===== config.mk =====
export PLATFORM = ihp-sg13g2
export DESIGN_NAME = cpu_seq
export DESIGN_NICKNAME = d
export VERILOG_FILES = /design/src/rtl/cpu_seq.sv
export SDC_FILE = /design/constraint.sdc
export NUM_CORES = 1
export LEC_CHECK = 0
export CORE_UTILIZATION = 47
export CTS_CLUSTER_DIAMETER = 200
export DETAILED_ROUTE_END_ITERATION = 7
export DONT_BUFFER_PORTS = 1
export GPL_TIMING_DRIVEN = 1
export REMOVE_ABC_BUFFERS = 1
export SYNTH_ARGS = -nofsm -noshare
export SYNTH_HDL_FRONTEND = slang
export SYNTH_SLANG_ARGS = --single-unit

===== constraint.sdc =====
create_clock -name CLK -period 2.1 [get_ports CLK]
set_clock_uncertainty 0.1 [all_clocks]
set_input_delay 0.105 -clock CLK [delete_from_list [all_inputs] [get_ports CLK]]
set_output_delay 0.105 -clock CLK [all_outputs]
set_load 0.05 [all_outputs]

===== src/rtl/cpu_seq.sv =====
// cpu_seq: datapath and sequencer for the 4-phase CPU.
//
// The external phase state machine steps through fetch (0001), decode (0010),
// execute (0100) and writeback (1000). This block holds PC, IR, the
// accumulator and the Z/C flags, drives the instruction and data memory
// ports, and raises stop in writeback when the phase machine should idle.
//
// Ports:
//   CLK         in   rising-edge clock
//   RSTN        in   asynchronous active-low reset
//   phase       in   one-hot phase vector (0000 = idle, non-one-hot ignored)
//   imem_addr   out  instruction address, always equal to pc
//   imem_data   in   instruction word (combinational read)
//   dmem_addr   out  data address, IR[DMEM_AW-1:0]
//   dmem_rdata  in   data read value (combinational read)
//   dmem_wdata  out  write data, always equal to acc
//   dmem_we     out  one-cycle write strobe during ST writeback
//   stop        out  halt request, high during HALT writeback
//   pc, acc     out  program counter / accumulator (debug)
//   zf, cf      out  zero flag / carry-borrow flag
//   illegal     out  sticky illegal-opcode flag
//
// Optional feature: define CPU_SEQ_ILLEGAL_TRAP_EN to make opcodes 9..E stop
// the machine and set the sticky illegal flag. Without it those opcodes act
// as NOP and illegal is tied to 0.
//
// Handshake: there is no valid/ready pair; the phase vector is the only
// sequencing input, and each one-hot phase value advances the matching
// pipeline step by exactly one clock edge.

module cpu_seq #(
  parameter logic [7:0] PC_RESET = 8'h00,
  parameter int         DMEM_AW  = 8
) (
  input  logic               CLK,
  input  logic               RSTN,
  input  logic [3:0]         phase,
  output logic [7:0]         imem_addr,
  input  logic [15:0]        imem_data,
  output logic [DMEM_AW-1:0] dmem_addr,
  input  logic [7:0]         dmem_rdata,
  output logic [7:0]         dmem_wdata,
  output logic               dmem_we,
  output logic               stop,
  output logic [7:0]         pc,
  output logic [7:0]         acc,
  output logic               zf,
  output logic               cf,
  output logic               illegal
);

  localparam logic [3:0] PH_FETCH  = 4'b0001;
  localparam logic [3:0] PH_DECODE = 4'b0010;
  localparam logic [3:0] PH_EXEC   = 4'b0100;
  localparam logic [3:0] PH_WB     = 4'b1000;

  localparam logic [3:0] OP_LDI  = 4'h1;
  localparam logic [3:0] OP_ADDI = 4'h2;
  localparam logic [3:0] OP_SUBI = 4'h3;
  localparam logic [3:0] OP_LD   = 4'h4;
  localparam logic [3:0] OP_ST   = 4'h5;
  localparam logic [3:0] OP_JMP  = 4'h6;
  localparam logic [3:0] OP_JZ   = 4'h7;
  localparam logic [3:0] OP_JC   = 4'h8;
  localparam logic [3:0] OP_HALT = 4'hF;

  logic [7:0]  r_pc;
  logic [15:0] r_ir;
  logic [7:0]  r_acc;
  logic        r_zf;
  logic        r_cf;
  logic [7:0]  r_result;  // ALU output captured at execute
  logic        r_carry;   // pending carry, committed only by ADDI/SUBI

  logic [3:0]  w_opc;
  logic [7:0]  w_imm;
  logic [8:0]  w_sum9;
  logic [8:0]  w_diff9;
  logic [7:0]  w_alu_res;
  logic        w_alu_carry;
  logic        w_wb;
  logic        w_halt_req;
  logic        w_unused;

  assign w_opc = r_ir[15:12];
  assign w_imm = r_ir[7:0];
  // IR[11:8] carries no meaning in this instruction set.
  assign w_unused = ^r_ir[11:8];

  // Only an exact one-hot writeback value counts; any other vector is idle.
  assign w_wb = (phase == PH_WB);

  // 9-bit arithmetic: bit 8 is carry for ADDI and borrow for SUBI.
  assign w_sum9  = {1'b0, r_acc} + {1'b0, w_imm};
  assign w_diff9 = {1'b0, r_acc} - {1'b0, w_imm};

  always_comb begin
    w_alu_res   = r_acc;
    w_alu_carry = 1'b0;
    case (w_opc)
      OP_LDI:  w_alu_res = w_imm;
      OP_ADDI: begin
        w_alu_res   = w_sum9[7:0];
        w_alu_carry = w_sum9[8];
      end
      OP_SUBI: begin
        w_alu_res   = w_diff9[7:0];
        w_alu_carry = w_diff9[8];
      end
      OP_LD:   w_alu_res = dmem_rdata;
      default: ;
    endcase
  end

`ifdef CPU_SEQ_ILLEGAL_TRAP_EN
  logic r_illegal;
  logic w_illegal_opc;
  assign w_illegal_opc = (w_opc >= 4'h9) && (w_opc <= 4'hE);
  assign w_halt_req    = (w_opc == OP_HALT) || w_illegal_opc;
  assign illegal       = r_illegal;

  always_ff @(posedge CLK or negedge RSTN) begin
    if (!RSTN) begin
      r_illegal <= 1'b0;
    end else if (w_wb && w_illegal_opc) begin
      r_illegal <= 1'b1;
    end
  end
`else
  assign w_halt_req = (w_opc == OP_HALT);
  assign illegal    = 1'b0;
`endif

  always_ff @(posedge CLK or negedge RSTN) begin
    if (!RSTN) begin
      r_pc     <= PC_RESET;
      r_ir     <= 16'h0000;
      r_acc    <= 8'h00;
      r_zf     <= 1'b0;
      r_cf     <= 1'b0;
      r_result <= 8'h00;
      r_carry  <= 1'b0;
    end else begin
      case (phase)
        PH_FETCH:  r_ir <= imem_data;
        PH_DECODE: r_pc <= r_pc + 8'd1;
        PH_EXEC: begin
          r_result <= w_alu_res;
          r_carry  <= w_alu_carry;
        end
        PH_WB: begin
          // Branches test r_zf/r_cf before this edge commits anything new.
          case (w_opc)
            OP_LDI, OP_LD: begin
              r_acc <= r_result;
              r_zf  <= (r_result == 8'h00);
            end
            OP_ADDI, OP_SUBI: begin
              r_acc <= r_result;
              r_zf  <= (r_result == 8'h00);
              r_cf  <= r_carry;
            end
            OP_JMP: r_pc <= w_imm;
            OP_JZ:  if (r_zf) r_pc <= w_imm;
            OP_JC:  if (r_cf) r_pc <= w_imm;
            default: ;
          endcase
        end
        default: ;
      endcase
    end
  end

  assign imem_addr  = r_pc;
  assign dmem_addr  = r_ir[DMEM_AW-1:0];
  assign dmem_wdata = r_acc;
  assign dmem_we    = w_wb && (w_opc == OP_ST);
  assign stop       = w_wb && w_halt_req;
  assign pc         = r_pc;
  assign acc        = r_acc;
  assign zf         = r_zf;
  assign cf         = r_cf;

endmodule


==> results.json, run 1 <==
{
  "slowest_stage": "nand3_1",
  "fin_crit_ps": 1770,
  "path_max_fanout": 7,
  "hold_end": "r_result[0]",
  "hold_depth": 3,
  "cp.arrival_ps": 1770,
  "yosys.area.top_type": "dfrbpq_1",
  "synth_most_common_cell": "dfrbpq_1",
  "drt_iter0_drc": 236,
  "yosys-top-cells-count": "dfrbpq_1 (39), o21ai_1 (37), buf_1 (32), nor2_1 (31), nand2_1 (30)",
  "worstSetupEndpointType": "flop",
  "slew_headroom_pct": 79.1,
  "setup_tns_ps": 0,
  "p_comb_share_pct": 44.8,
  "r2r_end": "r_result[7]",
  "startpoint": "r_ir[1]",
  "tapCellCount": 0,
  "p_switching_uw": 1600,
  "dp_hpwl_um": 9210,
  "drt-metal2-wl_um": 6290,
  "fmax_mhz": 565,
  "path_class": "flop to flop",
  "finalSetupViolations": 0,
  "die_x_um": 144,
  "dr_wl_metal4_um": 439,
  "cap_viol_max_count": 0,
  "fanout_violations": 0,
  "fp.dieH_um": 144,
  "r2r_start": "r_ir[1]",
  "cts.root.buffer_cell": "buf_4",
  "synth_cells": 401,
  "grt_start_max_net_pins": 40,
  "ir_worst_vdd_uv": 5860,
  "ioPinCount": 75,
  "gp_congestion": 0.517,
  "fin_crit_sh_pct": 84.2,
  "maxSlewViolCount": 0,
  "hold_viol_final": 0,
  "n_antenna_cell": 0,
  "pwr-share-clk_pct": 9.4,
  "clk_pin_slew_ps": 40,
  "power_density_nw_per_um2": 619,
  "drc": 0,
  "dp_slack_ps": 383,
  "grt_pass1_vias": 2883,
  "rsz0062_at_grt": "no",
  "multi_input_area_um2": 3020,
  "syn_area_per_cell_um2": 13.8,
  "synth_seq_cells": 39,
  "postCtsSetupBuffers": 0,
  "synth_area_um2": 5540,
  "worstMarginPinSlew_ps": 523,
  "io_buffers": 0,
  "via_per_inst": 6.96,
  "synth_flop_cell": "dfrbpq_1",
  "cts.sinks": 39,
  "htree_levels": 3,
  "fill_cells": 703,
  "power_frac_seq_pct": 45.8,
  "critical_path_required_ps": 2100,
  "initial_core_util_pct": 48.4,
  "cts_hold_repair.buffers": 17,
  "ff_latch_area_um2": 1910,
  "synth_cell_types": 36,
  "wl_per_cell_um": 29.3,
  "crit_chain": "a22oi_1 > o21ai_1 > nand3_1 > a221oi_1 > nand4_1 > a221oi_1 > a22oi_1",
  "p_leak_uw": 0.372,
  "core-area_um2": 11400,
  "num_rows": 28,
  "synthTopCellsByArea": "dfrbpq_1 (35%), mux2_1 (6.2%), o21ai_1 (6.1%), buf_1 (4.2%), nor2_1 (4.1%)",
  "antenna_found_initial": 0,
  "rrSetupSlack_ps": 330,
  "cts_tree": "built",
  "dr.pass1.iters": 4,
  "clock_latency_ps": 230,
  "antenna_violating_nets_post_route": 0,
  "area_growth_pct": 5.21,
  "status": "completed",
  "grt_use_total_pct": 8.37,
  "clk_path_buf_depth": 2,
  "slowest_delay_ps": 330,
  "ff2ff_path_depth": 7,
  "ys_seq_area_share_pct": 34.5,
  "hold_start": "dmem_rdata[0]",
  "synth_top_cell_area_share_pct": 34.5,
  "cts_resized": 0,
  "drive_gt1_share_pct": 4.21,
  "dieArea_um2": 20600,
  "yosysWarnings": 1,
  "dr_total_vias": 2979,
  "sw_frac_of_total_pct": 44.4,
  "grt_pass1_wl_um": 19200,
  "intPower_uw": 2010,
  "cts_buffers": 9,
  "top_layer": "Metal4",
  "final_nets": 459,
  "critPathLaunchType": "flop",
  "min-delay-path-class": "input port to flop",
  "metal3_length_um": 5830,
  "gr-total-overflow": 0,
  "routed_wl_um": 12600,
  "setup_slack_ps": 331
}
[power by group through the flow]
stage	sequential, uW	clock (uW)	combinational, uW
global placement	1650	0	1550
CTS	1650	346	1600
detailed placement	1660	0	1560
floorplan	2100	0	757
global route	1680	373	1760
finish	1650	339	1620
[cell type report]
class                   count  share of cell area, %
repair buffers             64                   10.7
clock buffers               9                   2.24
flip-flops and latches     39                   32.8
inverters                  24                   2.24
multi-input cells         290                   51.8
clock inverters             1                 0.0935
tie cells                   1                  0.125
[flip-flops by register name (all words and copies together), names as in the netlist]
name	cells
acc	8
r_result	8
imem_addr	8
cf	1
zf	1
r_carry	1
r_ir	12
[kinds of logic (layout without fill, tap and decap cells)]
group,count (synthesis),count (layout),synth area share [%]
compound gates,95,95,17.7
flops,39,39,34.5
xor+xnor,14,14,3.67
mux,20,20,6.59
buf+inv,71,98,10.9
simple gates,161,161,26.5
other cells,1,1,0.131
[worst max path at each step]
stage	slack [ps]	depth (start not counted)	endpoint
floorplan	290	7	r_result[7]
global placement	410	7	r_result[7]
detailed placement	380	7	r_result[7]
CTS	370	7	r_result[7]
global route	190	7	r_result[7]
finish	330	7	r_result[7]
[critical path: cells and delay by family, from the launching register on]
family | cells | cell delay, ps
AOI/OAI and AO/OA | 5 | 810
and+or+nand+nor | 2 | 480
DFF | 1 | 260
[layout by cell type (no fill, tap or decap), drive strengths merged, types with 9 or more instances in the layout]
| cell | n |
|---|---|
| buf | 56 |
| dfrbpq | 39 |
| o21ai | 37 |
| nor2 | 32 |
| nand2 | 30 |
| inv | 25 |
| a21oi | 23 |
| mux2 | 20 |
| nand3 | 18 |
| dlygate4sd3 | 17 |
| a22oi | 16 |
| nor3 | 14 |
| a221oi | 12 |
| nand2b | 12 |
| xnor2 | 10 |
| nor2b | 10 |
| nand4 | 9 |
| and2 | 9 |
[layer usage]
layer	GRT usage, %	vias up
Metal1	-	1464
Metal2	20.6	1429
Metal3	13.6	86
Metal4	0	0
Metal5	0	-
[per-stage QoR]
step	total power (uW)	utilization [%]	cell area, um2	hold slack, ps	instances
finish	3610	51.0	5820	21.4	428
global route	3810	51.0	5820	15.7	428
CTS	3590	50.5	5770	2.18	421
detailed placement	3220	46.9	5360	128	394
global placement	3200	46.9	5360	126	394
floorplan	2860	-	5070	102	354
Note: power is estimated with default switching activity, not from simulation.
==> inputs of run 2 (changes only) <==
- ABC_AREA: not set -> 1
- PLACE_DENSITY: not set -> 0.66
- clock period: 2.1 -> 1.6 ns (I/O delays scaled with it)
==> results.json, run 2 <==
{
  "cts_buffers": 9,
  "status": "completed",
  "maxSlewViolCount": 0,
  "hold_viol_final": 0,
  "area_growth_pct": 14.0,
  "die_x_um": 133,
  "power_uw": 4310,
  "p_comb_share_pct": 45.0,
  "core-area_um2": 9210,
  "wl_per_cell_um": 24.0,
  "worstMarginPinSlew_ps": 462,
  "rsz0062_at_grt": "no",
  "dp_hpwl_um": 7150,
  "antenna_violating_nets_post_route": 0,
  "clock_latency_ps": 230,
  "dp_slack_ps": 117,
  "critical_path_required_ps": 1610,
  "dr.pass1.iters": 4,
  "yosys-top-cells-count": "nand2_1 (48), inv_1 (46), dfrbpq_1 (39), a21oi_1 (34), nor2_1 (34)",
  "path_max_fanout": 6,
  "cp.arrival_ps": 1450,
  "drive_gt1_share_pct": 8.59,
  "synth_cell_types": 26,
  "min-delay-path-class": "input port to flop",
  "n_antenna_cell": 0,
  "grt_pass1_vias": 2360,
  "fanout_violations": 0,
  "fin_crit_ps": 1440,
  "antenna_found_initial": 0,
  "htree_levels": 3,
  "sw_frac_of_total_pct": 42.9,
  "grt_pass1_wl_um": 14600,
  "finalSetupViolations": 0,
  "slew_headroom_pct": 81.6,
  "setup_tns_ps": 0,
  "dr_wl_metal4_um": 247,
  "worstSetupEndpointType": "flop",
  "synth_area_um2": 4520,
  "cts.sinks": 39,
  "grt_start_max_net_pins": 40,
  "routed_wl_um": 9500,
  "dr_total_vias": 2330,
  "synthTopCellsByArea": "dfrbpq_1 (42%), nand2_1 (7.7%), a21oi_1 (6.8%), inv_1 (5.5%), nor2_1 (5.5%)",
  "fill_cells": 529,
  "syn_area_per_cell_um2": 13.1,
  "metal3_length_um": 4190,
  "cap_viol_max_count": 0,
  "io_buffers": 0,
  "fmax_mhz": 697,
  "clk_pin_slew_ps": 40,
  "tapCellCount": 0,
  "path_class": "flop to flop",
  "via_per_inst": 5.88,
  "ir_worst_vdd_uv": 7720,
  "initial_core_util_pct": 49.1,
  "cts_tree": "built",
  "final_nets": 427,
  "drc": 0,
  "power_density_nw_per_um2": 836,
  "yosysWarnings": 1,
  "drt-metal2-wl_um": 5050,
  "synth_most_common_cell": "nand2_1",
  "synth_seq_cells": 39,
  "critPathLaunchType": "flop",
  "cts.root.buffer_cell": "buf_4",
  "fin_crit_sh_pct": 89.7,
  "drt_iter0_drc": 162,
  "num_rows": 25,
  "final_cell_mix": "buf_1 (52), inv_1 (47), nand2_1 (47), dfrbpq_1 (38)",
  "clk_path_buf_depth": 2,
  "ioPinCount": 75,
  "gr-total-overflow": 0,
  "ys_seq_area_share_pct": 42.3,
  "pwr-share-clk_pct": 10.1,
  "gp_congestion": 0.489,
  "setup_slack_ps": 165,
  "dieArea_um2": 17700,
  "power_frac_seq_pct": 44.9,
  "largest-register": "r_ir",
  "synth_top_cell_area_share_pct": 42.3,
  "synth_cells": 344,
  "intPower_uw": 2460,
  "fp.dieH_um": 133,
  "p_leak_uw": 0.277,
  "grt_use_total_pct": 7.48,
  "synth_flop_cell": "dfrbpq_1",
  "largest_register_ff_count": 12,
  "layout_commonest_cell": "buf_1",
  "yosys.area.top_type": "dfrbpq_1",
  "p_switching_uw": 1850
}
## run 2: cell types whose count changed after synthesis, moves of 8 or more
| cell | before | now |
|---|---|---|
| inv_1 | 24 | 46 |
| o21ai_1 | 37 | 15 |
| nand2_2 | 0 | 19 |
| nand2_1 | 30 | 48 |
| mux2_1 | 19 | 5 |
| a21oi_1 | 23 | 34 |
| and2_1 | 9 | 0 |
| a221oi_1 | 12 | 4 |
| nand2b_1 | 11 | 3 |
| nor2b_1 | 10 | 2 |
## run 2: timing repair
| action | CTS | global route |
|---|---|---|
| gates resized for setup | 0 | 2 |
| endpoints found under the setup margin | 0 | 2 |
| endpoints found under the hold margin | 58 | 0 |
| hold buffers | 20 | 0 |
| setup buffers | 0 | 3 |
## run 2: cell families after synthesis
kind of cell              share of synthesized area, %
muxes                                             2.01
AOI/OAI and AO/OA                                 14.6
xor gates and xnor gates                          2.89
buffers and inverters                             10.6
DFF                                               42.3
and+or+nand+nor                                   27.5
other                                            0.161
## run 2: layout make-up
| type | count | area, um2 | share of cell area [%] |
|---|---|---|---|
| Multi-Input combinational cell | 227 | 2130 | 41.3 |
| Sequential cell | 39 | 1910 | 37.1 |
| Timing Repair Buffer | 73 | 719 | 13.9 |
| Inverter | 46 | 250 | 4.86 |
| Clock buffer | 9 | 131 | 2.53 |
| Tie cell | 1 | 7.26 | 0.141 |
| Clock inverter | 1 | 5.44 | 0.106 |
## run 2: critical path, stage by stage, from the launching register on
cell and delay (ps):
dfrbpq_1 240, xor2_1 170, buf_1 100, inv_1 40, nand2_2 40, nand2_2 70, nand2_2 50, nand2_2 50
nand2_2 50, nand2_2 50, nand2_2 50, nand2_2 50, nand3_1 60, nand3_1 70, nand2_1 50, nand2_1 50
nand2_1 40
## run 2: final timing paths
path | startpoint | to | slack [ps] | depth (start not counted)
max | acc[2] | r_carry | 160 | 16
min | dmem_rdata[4] | r_result[4] | 20 | 3
max reg2reg | acc[2] | r_carry | 160 | 16
min reg2reg | imem_addr[4] | imem_addr[4] | 210 | 2
max in group asynchronous | RSTN | acc[1] | 490 | 3
min in group asynchronous | RSTN | r_result[3] | 480 | 2
## run 2: power groups by stage
stage	Sequential, uW	Clock (uW)	Combinational, uW
floorplan	2630	0	834
global placement	1940	0	1850
detailed placement	1950	0	1870
CTS	1940	442	1920
global route	1970	483	2110
finish	1930	435	1940
## run 2: stage by stage
stage,instance area (um2),utilization (%),cells,hold WS [ps]
2_1_floorplan,4290,-,313,77.0
3_3_place_gp,4620,50.2,357,96.3
3_5_place_dp,4620,50.2,357,95.4
4_1_cts,5080,55.2,387,6.68
5_1_grt,5150,56.0,396,11.3
6_report,5150,56.0,396,18.2
## run 2: routing by layer
metal	up-vias	part of all wire [%]	GRT usage, %
Metal2	1039	53	19.0
Metal5	-	0	0
Metal3	46	44	11.8
Metal4	0	2.6	0
Metal1	1245	-	-
==> inputs of run 3 (changes only) <==
--- a/config.mk
+++ b/config.mk
@@ -14,2 +14,3 @@
 export PLACE_DENSITY = 0.66
+export RECOVER_POWER = 25
 export REMOVE_ABC_BUFFERS = 1
--- a/constraint.sdc
+++ b/constraint.sdc
@@ -4,2 +4,2 @@
 set_output_delay 0.08 -clock CLK [all_outputs]
-set_load 0.05 [all_outputs]
+set_load 0.02 [all_outputs]
==> results.json, run 3 (synthesized netlist as in run 2, its figures left out) <==
{
  "status": "completed",
  "drt-metal2-wl_um": 5090,
  "finalSetupViolations": 0,
  "dieArea_um2": 17700,
  "via_per_inst": 6.10,
  "worstSetupEndpointType": "flop",
  "grt_use_total_pct": 7.52,
  "cts.root.buffer_cell": "buf_4",
  "initial_core_util_pct": 49.1,
  "power_density_nw_per_um2": 755,
  "path_class": "flop to flop",
  "num_rows": 25,
  "grt_pass1_wl_um": 14600,
  "fmax_mhz": 675,
  "p_leak_uw": 0.279,
  "antenna_found_initial": 0,
  "final_cell_area_um2": 5080,
  "sw_frac_of_total_pct": 36.7,
  "largest-register": "r_ir",
  "antenna_violating_nets_post_route": 0,
  "largest_register_ff_count": 12,
  "final_nets": 415,
  "power_frac_seq_pct": 53.6,
  "placed_area_um2": 4540,
  "tapCellCount": 0,
  "drive_gt1_share_pct": 9.38,
  "gr-total-overflow": 0,
  "min-delay-path-class": "input port to flop",
  "die_x_um": 133,
  "clk_pin_slew_ps": 40,
  "htree_levels": 3,
  "slew_headroom_pct": 82.2,
  "wl_per_cell_um": 25.2,
  "final_cell_mix": "inv_1 (47), nand2_1 (47), buf_1 (39), dfrbpq_1 (37), nor2_1 (34)",
  "dr_total_vias": 2344,
  "rrSetupSlack_ps": 120,
  "hold_viol_final": 0,
  "path_max_fanout": 4,
  "metal3_length_um": 4190,
  "ioPinCount": 75,
  "core-area_um2": 9210,
  "ir_worst_vdd_uv": 4820,
  "cts.sinks": 39,
  "dr_wl_metal4_um": 400,
  "drt_iter0_drc": 154,
  "cts_buffers": 9,
  "clock_latency_ps": 240,
  "dp_hpwl_um": 7280,
  "fin_crit_sh_pct": 92.6,
  "dr.pass1.iters": 4,
  "pwr-share-clk_pct": 11.2,
  "gp_congestion": 0.483,
  "cp.arrival_ps": 1500,
  "grt_start_max_net_pins": 40,
  "p_switching_uw": 1410,
  "maxSlewViolCount": 0,
  "worstMarginPinSlew_ps": 447,
  "critPathLaunchType": "flop",
  "cap_viol_max_count": 0,
  "io_buffers": 0,
  "fin_crit_ps": 1480,
  "critical_path_required_ps": 1610,
  "grt_pass1_vias": 2309,
  "final_util_pct": 55.2,
  "fp.dieH_um": 133,
  "n_antenna_cell": 0,
  "clk_path_buf_depth": 2,
  "cts_tree": "built",
  "area_growth_pct": 12.3,
  "p_comb_share_pct": 35.2,
  "drc": 0,
  "fanout_violations": 0,
  "intPower_uw": 2420,
  "routed_wl_um": 9680
}
## run 3: cell types whose count changed in the layout (fill, tap and decap cells not counted)
cell / change
a21oi_1: -1
buf_1: -13
dfrbpq_2: +1
dfrbpq_1: -1
a21oi_2: +1
buf_4: -1
buf_2: +1
dlygate4sd3_1: +1
## run 3: cell type report
type                            count  area (um2)
Fill cell                         552        4130
Multi-Input combinational cell    227        2140
Sequential cell                    39        1910
Timing Repair Buffer               61         635
Inverter                           46         250
Clock buffer                        9         131
Tie cell                            1        7.26
Clock inverter                      1        5.44
## run 3: critical path, stage by stage, from the launching register on
cell and delay (ps):
dfrbpq_2 210, nand2_2 80, o21ai_1 170, nand2_2 90
nand2_2 50, nand2_2 60, nand2_2 40, nand2_2 60
nand2_1 50, nand2_2 70, nand2_2 50, nand2_2 50
nand2_1 60, nand2_1 70, a21oi_2 70, nor2_1 50
nor2b_1 40
## run 3: layer usage
metal   share of wire, %  track usage (%)  up-vias
Metal4               4.1                0        0
Metal5                 0                0        -
Metal3                43             11.7       68
Metal1                 -                -     1219
Metal2                53             19.3     1057
## run 3: worst paths after layout
kind	end	startpoint	depth (start not counted)
worst max-delay path	r_result[7]	r_ir[0]	16
max in group asynchronous	acc[2]	RSTN	4
worst min register to register	r_carry	r_carry	2
worst max register to register	r_result[7]	r_ir[0]	16
worst min-delay path	r_ir[14]	phase[0]	2
min in group asynchronous	r_result[3]	RSTN	2
## run 3: timing repair
item,in CTS,in global routing
resized for setup,0,4
setup buffers,0,1
setup endpoints to repair,0,2
hold buffers,21,0
endpoints found under the hold margin,59,0
## run 3: power by group through the flow
stage | registers (uW) | clock network (uW) | logic (uW)
after floorplan | 2180 | 0 | 824
final | 2060 | 430 | 1350
after global routing | 2100 | 482 | 1500
after CTS | 2070 | 438 | 1320
after global placement | 2070 | 0 | 1240
after detailed placement | 2080 | 0 | 1270
## run 3: metrics by stage
step | cells | worst slack, ps | setup TNS, ps | hold slack (ps) | power (uW)
after floorplan | 313 | 77.4 | 0 | 77.0 | 3010
after global placement | 346 | 162 | 0 | 95.5 | 3310
after detailed placement | 346 | 115 | 0 | 96.3 | 3350
after CTS | 377 | 95.0 | 0 | 23.8 | 3830
after global routing | 384 | -24.7 | -24.7 | 36.0 | 4080
final | 384 | 119 | 0 | 23.2 | 3830
